File: src/rtl/bsg_rocket_pkg.sv
// Shared rocket tunnel types: the demux packet and the NASTI master arbiter FSM state.
package bsg_rocket_pkg;

  typedef struct packed {
    logic [1:0]  chan;
    logic [5:0]  op;
    logic [31:0] addr;
    logic [31:0] data;
  } bsg_tun_dmx_t;

  typedef enum logic [0:0] {
    IDLE  = 1'b0,
    GRANT = 1'b1
  } bsg_nasti_arb_state_e;

endpackage

File: src/rtl/bsg_nasti_master_arb_if.sv
// Requester and NASTI-master handshake bundle around bsg_nasti_master_arb.
// slave = arbiter view, master = surrounding requesters/NASTI master view.
interface bsg_nasti_master_arb_if
  import bsg_rocket_pkg::*;
#(
  parameter int NUM_REQ_P = 4
);

  logic         [NUM_REQ_P-1:0] req_valid_i;
  bsg_tun_dmx_t [NUM_REQ_P-1:0] req_data_i;
  logic         [NUM_REQ_P-1:0] req_rd_i;
  logic         [NUM_REQ_P-1:0] req_yumi_o;
  logic                         mst_req_valid_o;
  bsg_tun_dmx_t                 mst_req_data_o;
  logic                         mst_req_yumi_i;
  logic                         mst_resp_valid_i;
  bsg_tun_dmx_t                 mst_resp_data_i;
  logic                         mst_resp_yumi_o;
  logic         [NUM_REQ_P-1:0] resp_valid_o;
  bsg_tun_dmx_t                 resp_data_o;
  logic         [NUM_REQ_P-1:0] resp_yumi_i;
  logic                         orphan_o;

  modport slave (
    input  req_valid_i, req_data_i, req_rd_i,
    output req_yumi_o,
    output mst_req_valid_o, mst_req_data_o,
    input  mst_req_yumi_i,
    input  mst_resp_valid_i, mst_resp_data_i,
    output mst_resp_yumi_o,
    output resp_valid_o, resp_data_o,
    input  resp_yumi_i,
    output orphan_o
  );

  modport master (
    output req_valid_i, req_data_i, req_rd_i,
    input  req_yumi_o,
    input  mst_req_valid_o, mst_req_data_o,
    output mst_req_yumi_i,
    output mst_resp_valid_i, mst_resp_data_i,
    input  mst_resp_yumi_o,
    input  resp_valid_o, resp_data_o,
    output resp_yumi_i,
    input  orphan_o
  );

endinterface

File: src/rtl/bsg_nasti_master_arb_tags.sv
// In-order FIFO of requester indices, one entry per in-flight read.
module bsg_nasti_master_arb_tags #(
  parameter int NUM_REQ_P    = 4,
  parameter int MAX_OUTSTD_P = 8,
  localparam int IDX_W = $clog2(NUM_REQ_P),
  localparam int PTR_W = $clog2(MAX_OUTSTD_P),
  localparam int CNT_W = MAX_OUTSTD_P + 1
) (
  input  logic             clk_i,
  input  logic             reset_i,
  input  logic             push,
  input  logic [IDX_W-1:0] push_idx,
  input  logic             pop,
  output logic [IDX_W-1:0] head,
  output logic             full,
  output logic             empty
);

  logic [IDX_W-1:0] mem_r [MAX_OUTSTD_P];
  logic [PTR_W-1:0] wr_ptr_r;
  logic [PTR_W-1:0] rd_ptr_r;
  logic [CNT_W-1:0] count_r;

  assign head  = mem_r[rd_ptr_r];
  assign full  = (count_r == CNT_W'(MAX_OUTSTD_P));
  assign empty = (count_r == CNT_W'(0));

  // Tag storage; contents are meaningless while empty, so no reset.
  always_ff @(posedge clk_i) begin
    if (push) begin
      mem_r[wr_ptr_r] <= push_idx;
    end
  end

  // Pointers and occupancy; pointers wrap naturally since depth is a power of 2.
  always_ff @(posedge clk_i) begin
    if (reset_i) begin
      wr_ptr_r <= PTR_W'(0);
      rd_ptr_r <= PTR_W'(0);
      count_r  <= CNT_W'(0);
    end else begin
      if (push) begin
        wr_ptr_r <= wr_ptr_r + PTR_W'(1);
      end
      if (pop) begin
        rd_ptr_r <= rd_ptr_r + PTR_W'(1);
      end
      case ({push, pop})
        2'b10:   count_r <= count_r + CNT_W'(1);
        2'b01:   count_r <= count_r - CNT_W'(1);
        default: count_r <= count_r;
      endcase
    end
  end

endmodule

File: src/rtl/bsg_nasti_master_arb.sv
// Round-robin arbiter sharing the NASTI master tunnel port; read responses return in order.
// Option macro: BSG_NASTI_MASTER_ARB_ORPHAN_DROP_EN (consume responses that have no tag).
module bsg_nasti_master_arb
  import bsg_rocket_pkg::*;
#(
  parameter int NUM_REQ_P    = 4,
  parameter int MAX_OUTSTD_P = 8
) (
  input logic                  clk_i,
  input logic                  reset_i,
  bsg_nasti_master_arb_if.slave bus
);

  localparam int IDX_W = $clog2(NUM_REQ_P);

  bsg_nasti_arb_state_e   state_r;
  logic [IDX_W-1:0]       sel_r;
  logic [IDX_W-1:0]       rr_r;
  logic                   live_r;
  logic                   orphan_r;
  logic                   en_s;
  logic                   grant_s;
  logic [NUM_REQ_P-1:0]   elig_s;
  logic [IDX_W-1:0]       winner_s;
  logic [IDX_W-1:0]       cand_s;
  logic                   any_s;
  logic                   tag_full_s;
  logic                   tag_empty_s;
  logic [IDX_W-1:0]       tag_head_s;
  logic                   push_s;
  logic                   pop_s;
  logic                   orphan_s;
  logic [NUM_REQ_P-1:0]   resp_valid_s;

  // live_r keeps every handshake output low for the cycle following reset
  assign en_s    = live_r & ~reset_i;
  assign grant_s = (state_r == GRANT) & en_s;
  assign elig_s  = bus.req_valid_i & ~(bus.req_rd_i & {NUM_REQ_P{tag_full_s}});

  // Round-robin pick: scan from farthest to nearest so the nearest eligible wins.
  always_comb begin
    winner_s = rr_r;
    any_s    = 1'b0;
    cand_s   = rr_r;
    for (int k = NUM_REQ_P - 1; k >= 0; k--) begin
      cand_s   = IDX_W'((int'(rr_r) + k) % NUM_REQ_P);
      any_s    = any_s | elig_s[cand_s];
      winner_s = elig_s[cand_s] ? cand_s : winner_s;
    end
  end

  // Arbitration FSM plus the sticky orphan flag.
  always_ff @(posedge clk_i) begin
    if (reset_i) begin
      state_r  <= IDLE;
      sel_r    <= IDX_W'(0);
      rr_r     <= IDX_W'(0);
      live_r   <= 1'b0;
      orphan_r <= 1'b0;
    end else begin
      live_r <= 1'b1;
      if (orphan_s) begin
        orphan_r <= 1'b1;
      end
      case (state_r)
        IDLE: begin
          if (any_s) begin
            sel_r   <= winner_s;
            state_r <= GRANT;
          end
        end
        GRANT: begin
          if (grant_s & bus.mst_req_yumi_i) begin
            rr_r    <= (sel_r == IDX_W'(NUM_REQ_P - 1)) ? IDX_W'(0) : sel_r + IDX_W'(1);
            state_r <= IDLE;
          end
        end
        default: state_r <= IDLE;
      endcase
    end
  end

  assign bus.mst_req_valid_o = grant_s;
  assign bus.mst_req_data_o  = bus.req_data_i[sel_r];
  assign bus.req_yumi_o      = (grant_s & bus.mst_req_yumi_i) ? (NUM_REQ_P'(1) << sel_r) : '0;
  assign push_s              = grant_s & bus.mst_req_yumi_i & bus.req_rd_i[sel_r];

  // A tag pushed this cycle is not visible until the next, so no bypass path exists.
  assign resp_valid_s = (en_s & ~tag_empty_s & bus.mst_resp_valid_i)
                        ? (NUM_REQ_P'(1) << tag_head_s) : '0;
  assign pop_s        = |(resp_valid_s & bus.resp_yumi_i);
  assign orphan_s     = en_s & tag_empty_s & bus.mst_resp_valid_i;

  assign bus.resp_valid_o = resp_valid_s;
  assign bus.resp_data_o  = bus.mst_resp_data_i;
  assign bus.orphan_o     = orphan_r;

`ifdef BSG_NASTI_MASTER_ARB_ORPHAN_DROP_EN
  assign bus.mst_resp_yumi_o = pop_s | orphan_s;
`else
  assign bus.mst_resp_yumi_o = pop_s;
`endif

  bsg_nasti_master_arb_tags #(
    .NUM_REQ_P    (NUM_REQ_P),
    .MAX_OUTSTD_P (MAX_OUTSTD_P)
  ) tags (
    .clk_i    (clk_i),
    .reset_i  (reset_i),
    .push     (push_s),
    .push_idx (sel_r),
    .pop      (pop_s),
    .head     (tag_head_s),
    .full     (tag_full_s),
    .empty    (tag_empty_s)
  );

endmodule
File: src/flat_wrapper.sv
// flat-port wrapper written by rule: the top's interface ports become plain ports
module bsg_nasti_master_arb_flat import bsg_rocket_pkg::*;
#(
  parameter int NUM_REQ_P    = 4,
  parameter int MAX_OUTSTD_P = 8
)
  (clk_i, reset_i, bus_req_valid_i, bus_req_data_i, bus_req_rd_i, bus_req_yumi_o, bus_mst_req_valid_o, bus_mst_req_data_o, bus_mst_req_yumi_i, bus_mst_resp_valid_i, bus_mst_resp_data_i, bus_mst_resp_yumi_o, bus_resp_valid_o, bus_resp_data_o, bus_resp_yumi_i, bus_orphan_o);
  bsg_nasti_master_arb_if #(.NUM_REQ_P(NUM_REQ_P)) bus_i ();
  input logic clk_i;
  input logic reset_i;
  input wire logic [$bits(bus_i.req_valid_i)-1:0] bus_req_valid_i;
  input wire logic [$bits(bus_i.req_data_i)-1:0] bus_req_data_i;
  input wire logic [$bits(bus_i.req_rd_i)-1:0] bus_req_rd_i;
  output wire logic [$bits(bus_i.req_yumi_o)-1:0] bus_req_yumi_o;
  output wire logic [$bits(bus_i.mst_req_valid_o)-1:0] bus_mst_req_valid_o;
  output wire logic [$bits(bus_i.mst_req_data_o)-1:0] bus_mst_req_data_o;
  input wire logic [$bits(bus_i.mst_req_yumi_i)-1:0] bus_mst_req_yumi_i;
  input wire logic [$bits(bus_i.mst_resp_valid_i)-1:0] bus_mst_resp_valid_i;
  input wire logic [$bits(bus_i.mst_resp_data_i)-1:0] bus_mst_resp_data_i;
  output wire logic [$bits(bus_i.mst_resp_yumi_o)-1:0] bus_mst_resp_yumi_o;
  output wire logic [$bits(bus_i.resp_valid_o)-1:0] bus_resp_valid_o;
  output wire logic [$bits(bus_i.resp_data_o)-1:0] bus_resp_data_o;
  input wire logic [$bits(bus_i.resp_yumi_i)-1:0] bus_resp_yumi_i;
  output wire logic [$bits(bus_i.orphan_o)-1:0] bus_orphan_o;
  assign bus_i.req_valid_i = bus_req_valid_i;
  assign bus_i.req_data_i = bus_req_data_i;
  assign bus_i.req_rd_i = bus_req_rd_i;
  assign bus_req_yumi_o = bus_i.req_yumi_o;
  assign bus_mst_req_valid_o = bus_i.mst_req_valid_o;
  assign bus_mst_req_data_o = bus_i.mst_req_data_o;
  assign bus_i.mst_req_yumi_i = bus_mst_req_yumi_i;
  assign bus_i.mst_resp_valid_i = bus_mst_resp_valid_i;
  assign bus_i.mst_resp_data_i = bus_mst_resp_data_i;
  assign bus_mst_resp_yumi_o = bus_i.mst_resp_yumi_o;
  assign bus_resp_valid_o = bus_i.resp_valid_o;
  assign bus_resp_data_o = bus_i.resp_data_o;
  assign bus_i.resp_yumi_i = bus_resp_yumi_i;
  assign bus_orphan_o = bus_i.orphan_o;
  bsg_nasti_master_arb #(.NUM_REQ_P(NUM_REQ_P), .MAX_OUTSTD_P(MAX_OUTSTD_P)) u_core (.clk_i(clk_i), .reset_i(reset_i), .bus(bus_i));
endmodule
File: config.mk
export PLATFORM = ihp-sg13g2
export DESIGN_NAME = bsg_nasti_master_arb_flat
export DESIGN_NICKNAME = d
export VERILOG_FILES = /design/src/rtl/bsg_rocket_pkg.sv /design/src/rtl/bsg_nasti_master_arb_if.sv /design/src/rtl/bsg_nasti_master_arb_tags.sv /design/src/rtl/bsg_nasti_master_arb.sv /design/src/flat_wrapper.sv
export SDC_FILE = /design/constraint.sdc
export NUM_CORES = 1
export LEC_CHECK = 0
export BUFFER_PORTS_ARGS = -buffer_cell sg13g2_buf_2
export CAP_MARGIN = 20
export CORE_ASPECT_RATIO = 0.8
export CORE_MARGIN = 20
export CORE_UTILIZATION = 39
export CTS_BUF_LIST = sg13g2_buf_16
export CTS_CLUSTER_DIAMETER = 150
export DETAILED_ROUTE_END_ITERATION = 10
export PLACE_DENSITY = 0.84
export SYNTH_ARGS = -nofsm -noshare
export SYNTH_HDL_FRONTEND = slang
export SYNTH_SLANG_ARGS = --single-unit
File: constraint.sdc
create_clock -name clk_i -period 1.9 [get_ports clk_i]
set_clock_uncertainty 0.05 [all_clocks]
set_input_delay 0.095 -clock clk_i [delete_from_list [all_inputs] [get_ports clk_i]]
set_output_delay 0.095 -clock clk_i [all_outputs]
set_load 0.01 [all_outputs]
==> metrics.yaml, run 1 <==
outcome:
  outcome: "complete, no violations"
clocking:
  cts_tree: "done"
  cts-root-buf: "buf_16"
  clk_pin_slew_ns: 0.02
  numCtsBuffers: 9
  clock_path_buffers: 2
  clock_latency_ns: 0.16
  cts_htree_levels: 3
  cts_num_sinks: 41
worst_setup_path:
  worstSetupEndpointType: "register"
  crit_family: "multiplexers"
  setup.worst_path.class: "reg2reg"
  crit_buf_inv: 1
  cp-start-kind: "register"
  path_cells: "mux2_1 -> mux4_1 -> mux4_1 -> nand2_2 -> inv_4 -> mux2_1 -> mux2_1"
  arrival_ns: 1.77
  crit_top_cell: "mux2_1"
  cp_slowest_cell: "mux4_1"
  slowest_delay_ns: 0.31
  crit_path_max_fanout: 6
  cp.required_ns: 1.89
timing:
  layout_setup_ws_ns: 0.122
  hold_viol: 0
  rsz0062_at_grt: "false"
  timing.final.crit_share: 0.936
  max-slew-margin-rel: 0.843
  fmax_ghz: 0.563
  drv_fanout: 0
  worstMarginPinSlew_ns: 0.393
  period_minus_slack_ns: 1.78
  fin_setup_tns_ns: 0
  setup_violations: 0
  slew_viol_final: 0
pwr:
  p_comb_frac: 0.286
  switchingPower_uw: 651
  pwr-share-clk: 0.320
  swShare: 0.213
  p_per_area_nw_per_um2: 266
  ir_worst_vdd_v: 0.00636
  intPower_uw: 2410
  p_leak_uw: 0.568
  total_power_uw: 3060
  pwr-share-seq: 0.393
final_layout:
  regArea_sq_um: 2010
  filler_cell_count: 996
  antenna_cells: 0
  fin_cells: 786
  syn2layout_area_growth_pct: 46.1
  drive_above_1_share: 0.519
  fin_nets: 1157
  multiInputGateArea_sq_um: 4920
placed_design:
  pre_cts_slack_ns: 0.143
  post-dp-hpwl_um: 41000
  io_buffers: 386
  gp_congestion: 0.874
  dpl.cell_count: 770
yosys:
  synth.avg_cell_area_sq_um: 18.9
  yosysWarnings: 1
  ys_seq_elements: 41
  ys.flop_type: "dfrbpq_1"
  ys_types: 37
  synth_top_cell_by_area: "mux4_1"
  syn-cell-area_sq_um: 7880
  synth_compound_area_frac: 0.0378
  yosysMostFrequentCell: "buf_1"
  synthSimpleGateAreaFrac: 0.134
  synth_xor_area_frac: 0.0129
  synth.area.top_cells: "mux4_1 38%, dfrbpq_1 25%, buf_1 9.0%"
  synthTopCellsByCount: "98 x buf_1, 78 x mux4_1, 41 x dfrbpq_1"
  synth_top_area_frac: 0.377
  seq_area_frac_synth: 0.255
  netlist_instances: 417
  synth_comb_area_leader: "multiplexers"
  synthMuxAreaShare: 0.440
grt:
  grtUsageTotal: 0.172
  metal4_usage: 0.0468
  grt_pass1_wl_um: 57100
  grt_use_metal2: 0.410
  grt_pass1_vias: 5333
  globalRoute.totalOverflow: 0
  grt_busiest_layer: "Metal2"
  antenna_found_initial: 0
  use_metal3: 0.246
  grt_max_degree: 9
routing:
  num_vias: 5163
  wl_per_cell_um: 56.1
  via_per_inst: 6.57
  first_pass_iters: 4
  wirelength_um: 44100
  first_iter_violations: 400
  ant_nets: 0
  drc_errors: 0
floorplan:
  start_util: 0.411
  rows: 32
  coreArea_sq_um: 19200
  die_w_um: 199
  dieHeight_um: 167
  die_area_sq_um: 33200
  num_tap_cells: 0
  pin_count: 531
worst_hold_path:
  holdCritPathClass: "in2reg"
run:
  cap_violations: 0
-- placed cells by master (no fill, tap or decap), types with 7 or more instances in the layout --
master	instances
a21oi_1	10
mux2_1	26
and2_1	10
nor3_1	7
tiehi	41
nand3_1	9
inv_1	19
nand4_1	13
o21ai_1	9
nand2_1	18
buf_2	390
nor2b_1	7
buf_1	31
nor2_1	26
buf_16	9
mux4_1	78
dfrbpq_1	41
-- sequential cells by signal, indices dropped and copies added (netlist names), named ones only --
signal and flops:
u_core.tags.mem_r 16, u_core.tags.count_r 9, u_core.tags.rd_ptr_r 3, u_core.tags.wr_ptr_r 3
u_core.rr_r 2, u_core.sel_r 2, u_core.bus.orphan_o 1, u_core.live_r 1
u_core.state_r 1
-- logic make-up (layout without fill, tap and decap cells) --
family	count (synthesis)	in the layout
buffers and inverters	121	450
other	1	41
DFF	41	41
xor gates and xnor gates	7	7
muxes	105	105
AOI/OAI and AO/OA	29	29
and+or+nand+nor	113	113
-- cell type report --
cell class | count | area share
Multi-Input combinational cell | 254 | 0.427
Timing Repair Buffer | 421 | 0.327
Tie cell | 41 | 0.0259
Clock inverter | 7 | 0.00331
Clock buffer | 9 | 0.0355
Inverter | 13 | 0.00662
Sequential cell | 41 | 0.175
-- power groups by stage --
stage / Clock (uW) / Combinational (uW) / Sequential [uW]
final: 981 / 877 / 1200
after global placement: 0 / 842 / 1210
after CTS: 989 / 866 / 1200
after detailed placement: 0 / 864 / 1210
after floorplan: 0 / 497 / 1210
after global routing: 1020 / 917 / 1200
-- per-stage QoR --
stage                     hold slack (ns)   util  cell area [sq um]
final                              0.0790  0.601              11500
after global routing               0.0695  0.601              11500
after CTS                          0.0674  0.600              11500
after floorplan                     0.163      -               8170
after detailed placement            0.140  0.577              11100
after global placement              0.140  0.577              11100
-- per-layer routing --
metal / wire [um] / part of all wire
Metal3: 17600 / 0.40
Metal5: 472 / 0.011
Metal2: 21800 / 0.49
Metal4: 4180 / 0.095
-- worst paths after layout --
kind | startpoint | to | slack, ns | cells past startpoint
hold / removal | reset_i | u_core.rr_r[1] | 0.08 | 2
hold reg to reg | u_core.tags.mem_r[6][0] | u_core.tags.mem_r[6][0] | 0.24 | 2
setup / recovery | register | u_core.tags.count_r[5] | 0.12 | 7
setup reg to reg | register | u_core.tags.count_r[5] | 0.12 | 7
-- timing repair --
action                                  in CTS  in global routing
hold buffers                                 0                  0
setup buffers                                0                  0
endpoints found under the setup margin       1                  2
resized for setup                            1                  2
Note: power is estimated with default switching activity, not from simulation.
==> inputs of run 2 (changes only) <==
==> constraint.sdc (replaced) <==
create_clock -name clk_i -period 1.9 [get_ports clk_i]
set_clock_uncertainty 0.05 [all_clocks]
set_input_delay 0.57 -clock clk_i [delete_from_list [all_inputs] [get_ports clk_i]]
set_output_delay 0.57 -clock clk_i [all_outputs]
set_load 0.01 [all_outputs]
==> run 2 against run 1 <==
Against the previous run: clock power grew 1%; combinational power grew 2%; via count shrank 0.72%; hold slack gained 0.17 ns; final cell count grew 2.9%; highest routed layer unchanged; non-clock buffer count grew 23.
==> metrics.yaml, run 2 (synthesized netlist as in run 1, its figures left out) <==
outcome:
  outcome: "complete, no violations"  # unchanged
grt:
  grt_max_degree: 9  # unchanged
  grt_pass1_wl_um: 56200  # was 57100 um
  globalRoute.totalOverflow: 0  # unchanged
  grt_pass1_vias: 5263  # was 5333
  antenna_found_initial: 0  # unchanged
  grtUsageTotal: 0.169  # was 0.172
routing:
  wl_per_cell_um: 54.0  # was 56.1 um
  num_vias: 5126  # was 5163
  via_per_inst: 6.34  # was 6.57
  ant_nets: 0  # unchanged
  drc_errors: 0  # unchanged
  first_iter_violations: 404  # was 400
  first_pass_iters: 5  # was 4
  wirelength_um: 43700  # was 44100 um
placed_design:
  gp_congestion: 0.866  # was 0.874
  io_buffers: 386  # unchanged
  place_area_sq_um: 11300  # was 11100 sq um
  pre_cts_slack_ns: -0.0122  # was 0.143 ns
  post-dp-hpwl_um: 40600  # was 41000 um
pwr:
  p_per_area_nw_per_um2: 263  # was 266 nW/um^2
  total_power_uw: 3090  # was 3060 uW
  ir_worst_vdd_v: 0.00344  # was 0.00636 V
  p_leak_uw: 0.559  # was 0.568 uW
clocking:
  cts-root-buf: "buf_16"  # unchanged
  clock_path_buffers: 2  # unchanged
  cts_tree: "done"  # unchanged
  clk_pin_slew_ns: 0.02  # about the same
  clock_latency_ns: 0.16  # about the same
  postCtsHoldBufs: 0  # unchanged
  numCtsBuffers: 9  # unchanged
  cts_num_sinks: 41  # unchanged
  cts_htree_levels: 3  # unchanged
timing:
  hold_viol: 0  # unchanged
  drv_fanout: 0  # unchanged
  setup_violations: 0  # unchanged
  worstMarginPinSlew_ns: 0.337  # was 0.393 ns
  slew_viol_final: 0  # unchanged
  period_minus_slack_ns: 1.87  # was 1.78 ns
  holdWs_ns: 0.246  # was 0.0790 ns
  timing.final.crit_share: 0.982  # was 0.936
  fmax_ghz: 0.536  # was 0.563 GHz
  max-slew-margin-rel: 0.865  # was 0.843
  fin_setup_tns_ns: 0  # unchanged
  layout_setup_ws_ns: 0.0334  # was 0.122 ns
worst_setup_path:
  cp.required_ns: 1.28  # was 1.89 ns
  worstSetupEndpointType: "output pin"  # was register
  arrival_ns: 1.25  # was 1.77 ns
  cp-start-kind: "primary input"  # was register
  setup.worst_path.class: "in2out"  # was reg2reg
  crit_path_max_fanout: 4  # was 6
  rrSetupSlack_ns: 0.31  # was 0.12 ns
final_layout:
  antenna_cells: 0  # unchanged
  fin_nets: 1180  # was 1157
  top_regs: "u_core.tags.mem_r x16, u_core.tags.count_r x9"  # unchanged
  drive_above_1_share: 0.522  # was 0.519
  layout_common_cells: "394 x buf_2, 78 x mux4_1, 45 x buf_1"  # was 390 x buf_2, 78 x mux4_1, 41 x dfrbpq_1, 41 x tiehi, 31 x buf_1
  largest_reg_flops: 16  # unchanged
  fin_area_sq_um: 11800  # was 11500 sq um
  largest_register: "u_core.tags.mem_r"  # unchanged
  mostFrequentLayoutCell: "buf_2"  # unchanged
  syn2layout_area_growth_pct: 49.4  # was 46.1%
floorplan:
  num_tap_cells: 0  # unchanged
  start_util: 0.411  # unchanged
  pin_count: 531  # unchanged
  rows: 32  # unchanged
  coreArea_sq_um: 19200  # unchanged
  dieHeight_um: 167  # unchanged
  die_area_sq_um: 33200  # unchanged
  die_w_um: 199  # unchanged
run:
  cap_violations: 0  # unchanged
worst_hold_path:
  holdCritPathClass: "reg2reg"  # was in2reg
## run 2: cell count changes in the layout (fill, tap and decap cells not counted)
cell	change
dfrbpq_2	+2
buf_1	+14
nor2b_1	-1
buf_2	+4
nand2_2	+2
buf_8	+4
buf_4	+1
dfrbpq_1	-2
nor2b_2	+1
nand2_1	-2
## run 2: metal layers
metal   global-route usage  wire length [um]  vias to the layer above  part of all wire
Metal2               0.421             22300                     2498              0.51
Metal4              0.0274              3440                       18             0.079
Metal1                   -                 -                     2362                 -
Metal3               0.243             17500                      248              0.40
Metal5             0.00611               411                        -            0.0094
## run 2: through the flow
| stage | instances | utilization |
|---|---|---|
| after floorplan | 457 | - |
| after global placement | 793 | 0.590 |
| after detailed placement | 793 | 0.590 |
| after CTS | 809 | 0.614 |
| after global routing | 809 | 0.614 |
| final | 809 | 0.614 |
## run 2: worst paths after layout
kind	cells past startpoint	start	endpoint
worst min register to register	1	u_core.tags.rd_ptr_r[2]	register
worst max register to register	8	register	u_core.tags.count_r[5]
worst min-delay path	1	u_core.tags.rd_ptr_r[2]	register
worst max-delay path	7	reset_i	bus_req_yumi_o[2]
## run 2: area by class of cell
type	instances	area, sq um
clock inverter	7	38.1
timing repair buffer	444	4010
inverter	13	76.2
clock buffer	9	408
sequential	41	2010
fill	979	7390
tie	41	298
multi-input combinational	254	4930
## run 2: critical path, cell delays in order
cell	delay, ns
buf_2	0.07
nor2b_2	0.09
and2_1	0.15
nand2_2	0.09
nor2_1	0.09
and2_1	0.10
buf_2	0.08
## run 2: repair_timing
item	in CTS	in global routing
endpoints found under the setup margin	3	4
hold endpoints to repair	0	0
setup buffers	0	0
gates resized for setup	1	4
## run 2: power by group
| part | internal [uW] | total, uW | switching, uW |
|---|---|---|---|
| Clock | 698 | 993 | 294 |
| Sequential | 1190 | 1200 | 10.2 |
| Combinational | 535 | 895 | 360 |
==> inputs of run 3 (changes only) <==
- CORE_AREA: default -> 20 20 163 166
- CORE_ASPECT_RATIO: 0.8 -> default
- CORE_MARGIN: 20 -> default
- CORE_UTILIZATION: 39 -> default
- DIE_AREA: default -> 0 0 183 186
- clock period: 1.9 -> 2.3 ns (I/O delays scaled with it)
==> run 3 against run 2 <==
Against the previous run: wire length down 10%; sequential power decreased by 17%; design area fell by 1.4%; setup slack improved by 0.079 ns; critical path depth unchanged; combinational power is 19% lower; global-route usage down 1.8 points; hold slack about the same; via count decreased by 4.7%; register-to-register slack improved by 0.17 ns; non-clock buffer count down 13; largest power group unchanged.
==> metrics.yaml, run 3 (synthesized netlist as in run 1, its figures left out) <==
final_layout:
  top_regs: "u_core.tags.mem_r x16, u_core.tags.count_r x9"  # unchanged
  fin_cells: 796  # was 809
  regArea_sq_um: 2010  # about the same
  layout_common_cells: "397 x buf_2, 78 x mux4_1, 41 x dfrbpq_1, 41 x tiehi, 32 x buf_1"  # was 394 x buf_2, 78 x mux4_1, 45 x buf_1
  fin_area_sq_um: 11600  # was 11800 sq um
  multiInputGateArea_sq_um: 4920  # was 4930 sq um
  antenna_cells: 0  # unchanged
  fin_nets: 1167  # was 1180
  largest_register: "u_core.tags.mem_r"  # unchanged
  drive_above_1_share: 0.524  # was 0.522
  syn2layout_area_growth_pct: 47.3  # was 49.4%
  largest_reg_flops: 16  # unchanged
  mostFrequentLayoutCell: "buf_2"  # unchanged
  filler_cell_count: 1034  # was 979
floorplan:
  die_w_um: 183  # was 199 um
  rows: 37  # was 32
  num_tap_cells: 0  # unchanged
  dieHeight_um: 186  # was 167 um
  start_util: 0.395  # was 0.411
  die_area_sq_um: 34000  # was 33200 sq um
  coreArea_sq_um: 19900  # was 19200 sq um
  pin_count: 531  # unchanged
placed_design:
  place_area_sq_um: 11200  # was 11300 sq um
  dpl.cell_count: 780  # was 793
  io_buffers: 386  # unchanged
  pre_cts_slack_ns: 0.108  # was -0.0122 ns
  post-dp-hpwl_um: 36400  # was 40600 um
  gp_congestion: 0.713  # was 0.866
worst_setup_path:
  cp_slowest_cell: "or2_1"  # was and2_1
  ff2ff_path_depth: 7  # was 8
  setup.worst_path.class: "in2out"  # unchanged
  cp.required_ns: 1.56  # was 1.28 ns
  cp-endpoint: "bus_resp_valid_o[2]"  # was bus_req_yumi_o[2]
  arrival_ns: 1.45  # was 1.25 ns
  crit_family: "simple AND/OR/NAND/NOR gates"  # unchanged
  cp_num_cells: 7  # unchanged
  crit_start: "reset_i"  # unchanged
  rrSetupSlack_ns: 0.48  # was 0.31 ns
  crit_top_cell: "buf_2"
  crit_buf_inv: 3  # was 2
  cp-start-kind: "primary input"  # unchanged
  path_cells: "buf_2 -> nor2b_1 -> buf_1 -> nand2_1 -> or2_1 -> nor3_1 -> buf_2"  # was buf_2 -> nor2b_2 -> and2_1 -> nand2_2 -> nor2_1 -> and2_1 -> buf_2
  r2r_end: "u_core.tags.count_r[3]"  # was u_core.tags.count_r[5]
  slowest_delay_ns: 0.17  # was 0.15 ns
  crit_path_max_fanout: 6  # was 4
  worstSetupEndpointType: "output pin"  # unchanged
clocking:
  cts_tree: "done"  # unchanged
  cts_num_sinks: 41  # unchanged
  postCtsHoldBufs: 0  # unchanged
  postCtsSetupRepairBufs: 0  # unchanged
  cts-root-buf: "buf_16"  # unchanged
  ctsResizeCount: 0  # was 1
  clk_pin_slew_ns: 0.02  # about the same
  cts_htree_levels: 3  # unchanged
  numCtsBuffers: 9  # unchanged
  clock_latency_ns: 0.16  # about the same
  clock_path_buffers: 2  # unchanged
pwr:
  ir_worst_vdd_v: 0.00228  # was 0.00344 V
  p_leak_uw: 0.616  # was 0.559 uW
  p_per_area_nw_per_um2: 218  # was 263 nW/um^2
grt:
  grt_pass1_vias: 5091  # was 5263
  grtUsageTotal: 0.151  # was 0.169
  grt_max_degree: 9  # unchanged
  grt_pass1_wl_um: 51500  # was 56200 um
  antenna_found_initial: 0  # unchanged
  globalRoute.totalOverflow: 0  # unchanged
timing:
  worstMarginPinSlew_ns: 0.310  # was 0.337 ns
  hold_viol: 0  # unchanged
  drv_fanout: 0  # unchanged
  layout_setup_ws_ns: 0.112  # was 0.0334 ns
  slew_viol_final: 0  # unchanged
  period_minus_slack_ns: 2.19
  max-slew-margin-rel: 0.876  # was 0.865
  rsz0062_at_grt: "false"
  fin_setup_tns_ns: 0  # unchanged
  timing.final.crit_share: 0.951
  setup_violations: 0  # unchanged
  fmax_ghz: 0.457
outcome:
  outcome: "complete, no violations"  # unchanged
routing:
  wirelength_um: 39400  # was 43700 um
  first_pass_iters: 5  # unchanged
  num_vias: 4887  # was 5126
  wl_per_cell_um: 49.4  # was 54.0 um
  via_per_inst: 6.14  # was 6.34
  drc_errors: 0  # unchanged
  first_iter_violations: 347  # was 404
  ant_nets: 0  # unchanged
run:
  cap_violations: 0  # unchanged
worst_hold_path:
  holdCritPathClass: "reg2reg"  # unchanged
## run 3: changes by cell type in the layout (fill, tap and decap cells not counted), sizes merged
cell / before / now
buf: 453 / 440
## run 3: final cells by class
| class | count | area share |
|---|---|---|
| clock buffer | 9 | 0.0352 |
| clock inverter | 7 | 0.00328 |
| tie | 41 | 0.0256 |
| inverter | 13 | 0.00657 |
| multi-input combinational | 254 | 0.423 |
| timing repair buffer | 431 | 0.333 |
| sequential | 41 | 0.173 |
## run 3: power breakdown
group | switching [uW] | internal, uW | total [uW]
combinational | 292 | 434 | 726
clock | 237 | 577 | 815
sequential | 11.1 | 984 | 996
## run 3: stage by stage
step                      hold slack (ns)  utilization  total power, uW
after floorplan                     0.212            -             1410
after global placement              0.230        0.560             1700
after detailed placement            0.240        0.560             1720
after CTS                           0.248        0.582             2540
after global routing                0.251        0.582             2610
final                               0.247        0.582             2540
## run 3: how the worst min path moves through the flow
stage / to / cells after the start / slack (ns) / start
after floorplan: u_core.tags.mem_r[1][0] / 2 / 0.21 / u_core.tags.mem_r[1][0]
after global placement: u_core.bus.orphan_o / 2 / 0.23 / u_core.bus.orphan_o
after detailed placement: u_core.bus.orphan_o / 2 / 0.24 / u_core.bus.orphan_o
after CTS: u_core.bus.orphan_o / 2 / 0.25 / u_core.bus.orphan_o
after global routing: register / 1 / 0.25 / u_core.tags.rd_ptr_r[2]
final: u_core.bus.orphan_o / 2 / 0.25 / u_core.live_r
## run 3: metal layers
metal / routed length (um) / global-route usage / up-vias
Metal4: 1840 / 0.0136 / 2
Metal1: - / - / 2332
Metal5: 5 / 0 / -
Metal3: 19700 / 0.266 / 235
Metal2: 17800 / 0.335 / 2318
## run 3: tightest hold or removal path, stage by stage (launching register included)
cell	delay (ns)
dfrbpq_1	0.17
nand3_1	0.04
a21oi_1	0.05
